## src/rtl/interlaken_meta_framer_pkg.sv

```systemverilog
// Package: interlaken_meta_framer_pkg
// Shared constants and types for the Interlaken metaframe framer.
//   SYNC_WORD    : metaframe synchronisation control word (never scrambled)
//   SSTATE_TYPE  : block type in [63:58] of the scrambler-state control word
//   SKIP_TYPE    : block type in [63:58] of the skip control word (after descramble)
//   HDR_DATA/CTRL: 64B/67B framing header codes; any other header is invalid
//   framer_state_e: framer FSM states
package interlaken_meta_framer_pkg;

    localparam logic [63:0] SYNC_WORD   = 64'h78F6_78F6_78F6_78F6;
    localparam logic [5:0]  SSTATE_TYPE = 6'b001010;
    localparam logic [5:0]  SKIP_TYPE   = 6'b000011;
    localparam logic [1:0]  HDR_DATA    = 2'b01;
    localparam logic [1:0]  HDR_CTRL    = 2'b10;

    typedef enum logic [1:0] {
        StHunt   = 2'd0,
        StVerify = 2'd1,
        StLocked = 2'd2
    } framer_state_e;

endpackage

```

## src/rtl/interlaken_meta_framer_if.sv

```systemverilog
// Interface: interlaken_meta_framer_if
// Bundles the decoder-side input bus and the framer output bus.
//   DATA_IN/HEADER_IN/LOCKED_IN : word, 2-bit header and block lock from the 64B/67B decoder
//   DATA_OUT/CTRL_OUT/VALID_OUT : descrambled payload word, control flag, qualifier
//   META_LOCKED                 : framer is locked to the metaframe
//   SYNC_ERR/SCRAM_ERR/HDR_ERR  : single-cycle error pulses
// Modports: master = decoder/consumer side, slave = framer.
interface interlaken_meta_framer_if;

    logic [63:0] DATA_IN;
    logic [1:0]  HEADER_IN;
    logic        LOCKED_IN;
    logic [63:0] DATA_OUT;
    logic        CTRL_OUT;
    logic        VALID_OUT;
    logic        META_LOCKED;
    logic        SYNC_ERR;
    logic        SCRAM_ERR;
    logic        HDR_ERR;

    modport master (
        output DATA_IN, HEADER_IN, LOCKED_IN,
        input  DATA_OUT, CTRL_OUT, VALID_OUT, META_LOCKED, SYNC_ERR, SCRAM_ERR, HDR_ERR
    );

    modport slave (
        input  DATA_IN, HEADER_IN, LOCKED_IN,
        output DATA_OUT, CTRL_OUT, VALID_OUT, META_LOCKED, SYNC_ERR, SCRAM_ERR, HDR_ERR
    );

endinterface

```

## src/rtl/interlaken_meta_framer_lfsr_step.sv

```systemverilog
// Module: interlaken_meta_framer_lfsr_step
// Combinational one-word step of the x^58+x^39+1 additive scrambler sequence
// s(n) = s(n-58) ^ s(n-39), unrolled 64 times.
//   state      in  58  last 58 generated bits; state[0] newest, state[57] oldest
//   next_state out 58  last 58 bits after generating 64 more
//   keystream  out 64  the 64 new bits, keystream[63] generated first
module interlaken_meta_framer_lfsr_step (
    input  logic [57:0] state,
    output logic [57:0] next_state,
    output logic [63:0] keystream
);

    logic [57:0] sh;
    logic        fb;

    always_comb begin
        sh        = state;
        fb        = 1'b0;
        keystream = '0;
        for (int i = 63; i >= 0; i--) begin
            // sh[57] is s(n-58), sh[38] is s(n-39)
            fb           = sh[57] ^ sh[38];
            keystream[i] = fb;
            sh           = {sh[56:0], fb};
        end
        next_state = sh;
    end

endmodule

```

## src/rtl/interlaken_meta_framer.sv

```systemverilog
// Module: interlaken_meta_framer
// Metaframe framing and descrambling stage behind the 64B/67B decoder. Hunts for the
// sync word, verifies it at META_LEN spacing, seeds the descrambler from the
// scrambler-state word and emits descrambled payload with sync/state/skip words stripped.
//   USER_CLK        clock
//   SYSTEM_RESET_N  asynchronous active-low reset
//   bus             interlaken_meta_framer_if.slave (decoder input, payload/status output)
// All bus outputs are registered: one cycle from DATA_IN to DATA_OUT and error pulses.
module interlaken_meta_framer
    import interlaken_meta_framer_pkg::*;
#(
    parameter int unsigned META_LEN   = 2048,
    parameter int unsigned LOCK_GOOD  = 4,
    parameter int unsigned LOCK_MISS  = 4,
    parameter int unsigned SCRAM_MISS = 3
) (
    input logic                      USER_CLK,
    input logic                      SYSTEM_RESET_N,
    interlaken_meta_framer_if.slave  bus
);

    localparam int unsigned PosW = $clog2(META_LEN);
    localparam int unsigned CntW = 8;

    framer_state_e   state_q, state_d;
    logic [PosW-1:0] pos_q, pos_d, pos_inc;
    logic [CntW-1:0] good_q, good_d;
    logic [CntW-1:0] miss_q, miss_d;
    logic [CntW-1:0] smiss_q, smiss_d;
    logic [57:0]     lfsr_q, lfsr_d, lfsr_adv;
    logic [63:0]     keystream;

    logic [63:0] data_q, data_d;
    logic        ctrl_q, ctrl_d;
    logic        valid_q, valid_d;
    logic        sync_err_q, sync_err_d;
    logic        scram_err_q, scram_err_d;
    logic        hdr_err_q, hdr_err_d;

    logic        hdr_ctrl, hdr_ok;
    logic        is_sync, is_sstate, is_skip;
    logic        at_pos0, at_pos1;
    logic        drop_lock;
    logic [63:0] plain;

    interlaken_meta_framer_lfsr_step u_lfsr_step (
        .state      (lfsr_q),
        .next_state (lfsr_adv),
        .keystream  (keystream)
    );

    // Sync and scrambler-state words travel unscrambled; everything else is descrambled
    // before classification, so SKIP is recognised on the recovered plaintext.
    assign hdr_ctrl  = (bus.HEADER_IN == HDR_CTRL);
    assign hdr_ok    = hdr_ctrl || (bus.HEADER_IN == HDR_DATA);
    assign is_sync   = hdr_ctrl && (bus.DATA_IN == SYNC_WORD);
    assign is_sstate = hdr_ctrl && (bus.DATA_IN[63:58] == SSTATE_TYPE);
    assign plain     = (is_sync || is_sstate) ? bus.DATA_IN : (bus.DATA_IN ^ keystream);
    assign is_skip   = hdr_ctrl && !is_sync && !is_sstate && (plain[63:58] == SKIP_TYPE);

    assign at_pos0 = (pos_q == '0);
    assign at_pos1 = (pos_q == PosW'(1));
    assign pos_inc = (pos_q == PosW'(META_LEN - 1)) ? '0 : pos_q + PosW'(1);

    always_comb begin
        state_d     = state_q;
        pos_d       = pos_q;
        good_d      = good_q;
        miss_d      = miss_q;
        smiss_d     = smiss_q;
        lfsr_d      = (state_q != StHunt) ? lfsr_adv : lfsr_q;
        data_d      = plain;
        ctrl_d      = hdr_ctrl;
        valid_d     = 1'b0;
        sync_err_d  = 1'b0;
        scram_err_d = 1'b0;
        hdr_err_d   = 1'b0;
        drop_lock   = 1'b0;

        if (!bus.LOCKED_IN) begin
            drop_lock = 1'b1;
        end else begin
            hdr_err_d = !hdr_ok;
            unique case (state_q)
                StHunt: begin
                    if (is_sync) begin
                        state_d = StVerify;
                        pos_d   = PosW'(1);
                        good_d  = CntW'(1);
                    end
                end
                StVerify: begin
                    pos_d = pos_inc;
                    if (at_pos0) begin
                        if (!is_sync) begin
                            drop_lock = 1'b1;
                        end else if (good_q == CntW'(LOCK_GOOD - 1)) begin
                            state_d = StLocked;
                            good_d  = '0;
                        end else begin
                            good_d = good_q + CntW'(1);
                        end
                    end else if (at_pos1 && is_sstate) begin
                        lfsr_d = bus.DATA_IN[57:0];
                    end
                end
                StLocked: begin
                    pos_d   = pos_inc;
                    valid_d = hdr_ok && !is_sync && !is_sstate && !is_skip;
                    if (at_pos0) begin
                        if (is_sync) begin
                            miss_d = '0;
                        end else begin
                            sync_err_d = 1'b1;
                            if (miss_q == CntW'(LOCK_MISS - 1)) begin
                                drop_lock = 1'b1;
                            end else begin
                                miss_d = miss_q + CntW'(1);
                            end
                        end
                    end else if (at_pos1) begin
                        // The state word describes the key for the next word (pos 2), so it is
                        // checked against the advanced LFSR; a match is then the same as a load.
                        if (is_sstate && (bus.DATA_IN[57:0] == lfsr_adv)) begin
                            smiss_d = '0;
                        end else begin
                            scram_err_d = 1'b1;
                            if (is_sstate) begin
                                lfsr_d = bus.DATA_IN[57:0];
                            end
                            if (smiss_q == CntW'(SCRAM_MISS - 1)) begin
                                drop_lock = 1'b1;
                            end else begin
                                smiss_d = smiss_q + CntW'(1);
                            end
                        end
                    end
                end
                default: drop_lock = 1'b1;
            endcase
        end

        if (drop_lock) begin
            state_d = StHunt;
            pos_d   = '0;
            good_d  = '0;
            miss_d  = '0;
            smiss_d = '0;
        end
    end

    always_ff @(posedge USER_CLK or negedge SYSTEM_RESET_N) begin
        if (!SYSTEM_RESET_N) begin
            state_q     <= StHunt;
            pos_q       <= '0;
            good_q      <= '0;
            miss_q      <= '0;
            smiss_q     <= '0;
            lfsr_q      <= '0;
            data_q      <= '0;
            ctrl_q      <= 1'b0;
            valid_q     <= 1'b0;
            sync_err_q  <= 1'b0;
            scram_err_q <= 1'b0;
            hdr_err_q   <= 1'b0;
        end else begin
            state_q     <= state_d;
            pos_q       <= pos_d;
            good_q      <= good_d;
            miss_q      <= miss_d;
            smiss_q     <= smiss_d;
            lfsr_q      <= lfsr_d;
            data_q      <= data_d;
            ctrl_q      <= ctrl_d;
            valid_q     <= valid_d;
            sync_err_q  <= sync_err_d;
            scram_err_q <= scram_err_d;
            hdr_err_q   <= hdr_err_d;
        end
    end

    assign bus.DATA_OUT    = data_q;
    assign bus.CTRL_OUT    = ctrl_q;
    assign bus.VALID_OUT   = valid_q;
    assign bus.META_LOCKED = (state_q == StLocked);
    assign bus.SYNC_ERR    = sync_err_q;
    assign bus.SCRAM_ERR   = scram_err_q;
    assign bus.HDR_ERR     = hdr_err_q;

endmodule

```

## src/flat_wrapper.sv

```systemverilog
// flat-port wrapper written by rule: the top's interface ports become plain ports
module interlaken_meta_framer_flat import interlaken_meta_framer_pkg::*;
#(
    parameter int unsigned META_LEN   = 2048,
    parameter int unsigned LOCK_GOOD  = 4,
    parameter int unsigned LOCK_MISS  = 4,
    parameter int unsigned SCRAM_MISS = 3
)
  (USER_CLK, SYSTEM_RESET_N, bus_DATA_IN, bus_HEADER_IN, bus_LOCKED_IN, bus_DATA_OUT, bus_CTRL_OUT, bus_VALID_OUT, bus_META_LOCKED, bus_SYNC_ERR, bus_SCRAM_ERR, bus_HDR_ERR);
  interlaken_meta_framer_if bus_i ();
  input logic USER_CLK;
  input logic SYSTEM_RESET_N;
  input wire logic [$bits(bus_i.DATA_IN)-1:0] bus_DATA_IN;
  input wire logic [$bits(bus_i.HEADER_IN)-1:0] bus_HEADER_IN;
  input wire logic [$bits(bus_i.LOCKED_IN)-1:0] bus_LOCKED_IN;
  output wire logic [$bits(bus_i.DATA_OUT)-1:0] bus_DATA_OUT;
  output wire logic [$bits(bus_i.CTRL_OUT)-1:0] bus_CTRL_OUT;
  output wire logic [$bits(bus_i.VALID_OUT)-1:0] bus_VALID_OUT;
  output wire logic [$bits(bus_i.META_LOCKED)-1:0] bus_META_LOCKED;
  output wire logic [$bits(bus_i.SYNC_ERR)-1:0] bus_SYNC_ERR;
  output wire logic [$bits(bus_i.SCRAM_ERR)-1:0] bus_SCRAM_ERR;
  output wire logic [$bits(bus_i.HDR_ERR)-1:0] bus_HDR_ERR;
  assign bus_i.DATA_IN = bus_DATA_IN;
  assign bus_i.HEADER_IN = bus_HEADER_IN;
  assign bus_i.LOCKED_IN = bus_LOCKED_IN;
  assign bus_DATA_OUT = bus_i.DATA_OUT;
  assign bus_CTRL_OUT = bus_i.CTRL_OUT;
  assign bus_VALID_OUT = bus_i.VALID_OUT;
  assign bus_META_LOCKED = bus_i.META_LOCKED;
  assign bus_SYNC_ERR = bus_i.SYNC_ERR;
  assign bus_SCRAM_ERR = bus_i.SCRAM_ERR;
  assign bus_HDR_ERR = bus_i.HDR_ERR;
  interlaken_meta_framer #(.META_LEN(META_LEN), .LOCK_GOOD(LOCK_GOOD), .LOCK_MISS(LOCK_MISS), .SCRAM_MISS(SCRAM_MISS)) u_core (.USER_CLK(USER_CLK), .SYSTEM_RESET_N(SYSTEM_RESET_N), .bus(bus_i));
endmodule
```

## config.mk

```make
export PLATFORM = ihp-sg13g2
export DESIGN_NAME = interlaken_meta_framer_flat
export DESIGN_NICKNAME = d
export VERILOG_FILES = /design/src/rtl/interlaken_meta_framer_pkg.sv /design/src/rtl/interlaken_meta_framer_if.sv /design/src/rtl/interlaken_meta_framer_lfsr_step.sv /design/src/rtl/interlaken_meta_framer.sv /design/src/flat_wrapper.sv
export SDC_FILE = /design/constraint.sdc
export NUM_CORES = 1
export LEC_CHECK = 0
export BUFFER_PORTS_ARGS = -buffer_cell sg13g2_buf_2
export CORE_ASPECT_RATIO = 2
export CORE_MARGIN = 25
export CORE_UTILIZATION = 45
export DETAILED_ROUTE_END_ITERATION = 8
export PLACE_DENSITY = 0.66
export SYNTH_ARGS = -nofsm -noshare
export SYNTH_HDL_FRONTEND = slang
export SYNTH_HIERARCHICAL = 1
export SYNTH_SLANG_ARGS = --single-unit
```

## constraint.sdc

```tcl
create_clock -name USER_CLK -period 2.6 [get_ports USER_CLK]
set_input_delay 0.39 -clock USER_CLK [delete_from_list [all_inputs] [get_ports USER_CLK]]
set_output_delay 0.39 -clock USER_CLK [all_outputs]
set_load 0.01 [all_outputs]
```

==> qor.txt <==
Mapped Avg Cell Area: 16.98 sq um
Cells after synthesis: 1125
Hold Path End: u_core/bus.DATA_OUT[13]
Synth top cells by count: dfrbpq_1 (164), nand2_1 (134), xor2_1 (123), mux2_1 (120), buf_1 (87)
Hold Path Depth: 2
Worst skew pair latency: 0.30 ns
FF-to-FF Start: u_core/lfsr_q[36]
Placeable Area: 41640 sq um
CTS buffer count: 49
Routed wl Metal3: 17030 um
Yosys warnings: 5
Vias: 8776
GPL Wtd Cong: 0.5103
Syn nets: 1194
WL/cell: 37.53 um
Vias in the first global route: 8369
Worst-path clk slew: 0.02 ns
DRT antenna net count: 0
Final worst slack: 0.1375 ns
Synth top area share: 42.06%
Num rows: 76
Critical path type: reg2reg
RSZ-0062 raised after global routing: false
Post-route setup TNS: 0 ns
Synth Cell Area: 19100 sq um
Synth unique cells: 37
Relative slew slack: 77.10%
Metal4 wire len: 4480 um
Initial Util: 45.87%
Status: complete, but fails checks
Synth area leaders: dfrbpq_1 (42%), mux2_1 (11%), xor2_1 (9.3%), nand2_1 (5.1%), buf_1 (3.3%)
Startpoint Class: register
Post-DP HPWL: 38350 um
Sequential share of the synthesized area: 42.06%
ANT cells: 0
H-tree depth: 5
Pwr Total: 0.01448 W
Die area: 66810 sq um
Clk sinks: 164
Leak: 1407 nW
Layout Nets: 1327
Dpl cells: 1206
Hold Path Class: in2reg
Via/cell ratio: 6.965
Peak supply drop: 0.007557 V
Violated checks: max-fanout violations
Place WS: 0.1849 ns
Worst-path maximum fanout: 8
WHS: 0.2878 ns
R2R Path End: u_core/good_q[4]
Tmin final: 2.462 ns
Final setup viols: 0
Reg2reg path depth: 11
Largest net degree at the start of global routing: 17
Initial antenna violation count: 0
Share of layout cells above drive strength 1: 16.75%
CTS root buffer: buf_16
Hold Path Origin: bus_DATA_IN[13]
Die Ht: 341.4 um
PostCTS Resize Cnt: 0
Remaining DRCs: 0
CP Capture Type: register
Drt total wl: 47290 um
Worst-margin pin slew: 0.5743 ns
GR Overflow Total: 0
Area leader, netlist: dfrbpq_1
R2r setup slk: 0.14 ns
I/O Pins: 139
# port buffers: 138
Well Taps: 0
Worst setup path startpoint: u_core/lfsr_q[36]
Final non-filler cell total: 1260
First-pass iteration count of the detailed router: 5
Initial DRC count: 736
Global-route wire length before repair: 67990 um
PwrDens: 672.7 nW/um^2
Hold-fix buffers, CTS: 0
Final period util: 94.71%
Final Slew Violations: 0
GRT Overall Usage: 9.370%
Peak Freq: 406.1 MHz
Yosys reg bits: 164
WP data arrival: 2.62 ns
Top-count cell post-synth: dfrbpq_1
Clock buffer depth: 3
Metal2 wire length: 25760 um
Max Cap Viol: 0
Final Hold Vio Count: 0
Top FF cell, synth: dfrbpq_1
Critical Path RT: 2.76 ns
Area growth from synthesis to layout: 12.67%
CTS tree: done
Setup Skew: 0.008588 ns
Max-fanout violation count: 1
Post-CTS Setup Bufs: 0
Fill count: 2367
Die X: 195.7 um
cells by family (layout without fill, tap and decap cells):
kind of cell	count (synthesis)	after routing	share of synthesized area, %
xor gates and xnor gates	166	166	12.61
muxes	121	121	11.50
buffers and inverters	199	334	11.06
and+or+nand+nor	369	369	17.48
DFF	164	164	42.06
AOI/OAI and AO/OA	106	106	5.299
layout by cell type (no fill, tap or decap), types with 30 or more instances in the layout:
master,n
inv_1,30
nor2_1,33
o21ai_1,69
dfrbpq_1,164
buf_16,49
nor4_1,32
mux2_1,120
xor2_1,123
buf_2,150
nand3_1,32
nand2_1,134
buf_1,102
xnor2_1,43
sequential cells by signal, indices dropped and copies added, names as in the netlist:
register / flops
u_core/bus.VALID_OUT: 1
u_core/good_q: 8
u_core/bus.SYNC_ERR: 1
u_core/miss_q: 8
u_core/bus.SCRAM_ERR: 1
u_core/state_q: 2
u_core/bus.CTRL_OUT: 1
u_core/bus.DATA_OUT: 64
u_core/lfsr_q: 58
u_core/pos_q: 11
u_core/bus.HDR_ERR: 1
u_core/smiss_q: 8
area by class of cell:
type	count	area, sq um	area share, %
multi-input combinational	762	8958	41.62
sequential	164	8034	37.33
clock buffer	49	2223	10.33
timing repair buffer	254	2139	9.938
inverter	27	148.8	0.6912
clock inverter	4	21.77	0.1012
critical path: stages, from the launching register on:
cell and delay [ns]:
dfrbpq_1 0.25, xor2_1 0.22, xor2_1 0.25, xor2_1 0.13
nor4_1 0.31, nand4_1 0.22, or4_1 0.29, a221oi_1 0.17
buf_2 0.16, buf_1 0.13, or4_1 0.11, nand3_1 0.09
stage by stage:
| stage | util [%] | area [sq um] |
|---|---|---|
| floorplan | - | 19100 |
| global placement | 46.28 | 19270 |
| detailed placement | 46.28 | 19270 |
| CTS | 51.67 | 21520 |
| global route | 51.69 | 21520 |
| finish | 51.69 | 21520 |
how the worst max path moves through the flow:
stage / end / slack [ns] / depth (start not counted)
CTS: u_core/good_q[4] / 0.15 / 11
finish: u_core/good_q[4] / 0.14 / 11
global placement: u_core/pos_q[1] / 0.20 / 11
global route: u_core/good_q[4] / 0.02 / 12
floorplan: u_core/pos_q[1] / 0.71 / 13
detailed placement: u_core/lfsr_q[14] / 0.18 / 11
power by group:
part           internal (W)  total (W)  switching (W)
clock network       0.00273    0.00375        0.00102
registers           0.00493    0.00541       0.000476
logic               0.00252    0.00532        0.00280
layer usage:
| layer | global-route usage, % | part of all wire [%] | vias to the layer above |
|---|---|---|---|
| Metal5 | 0 | 0.034 | - |
| Metal4 | 1.158 | 9.5 | 2 |
| Metal3 | 11.90 | 36 | 462 |
| Metal2 | 26.14 | 54 | 4200 |
| Metal1 | - | - | 4112 |
Note: power is estimated with default switching activity, not from simulation.
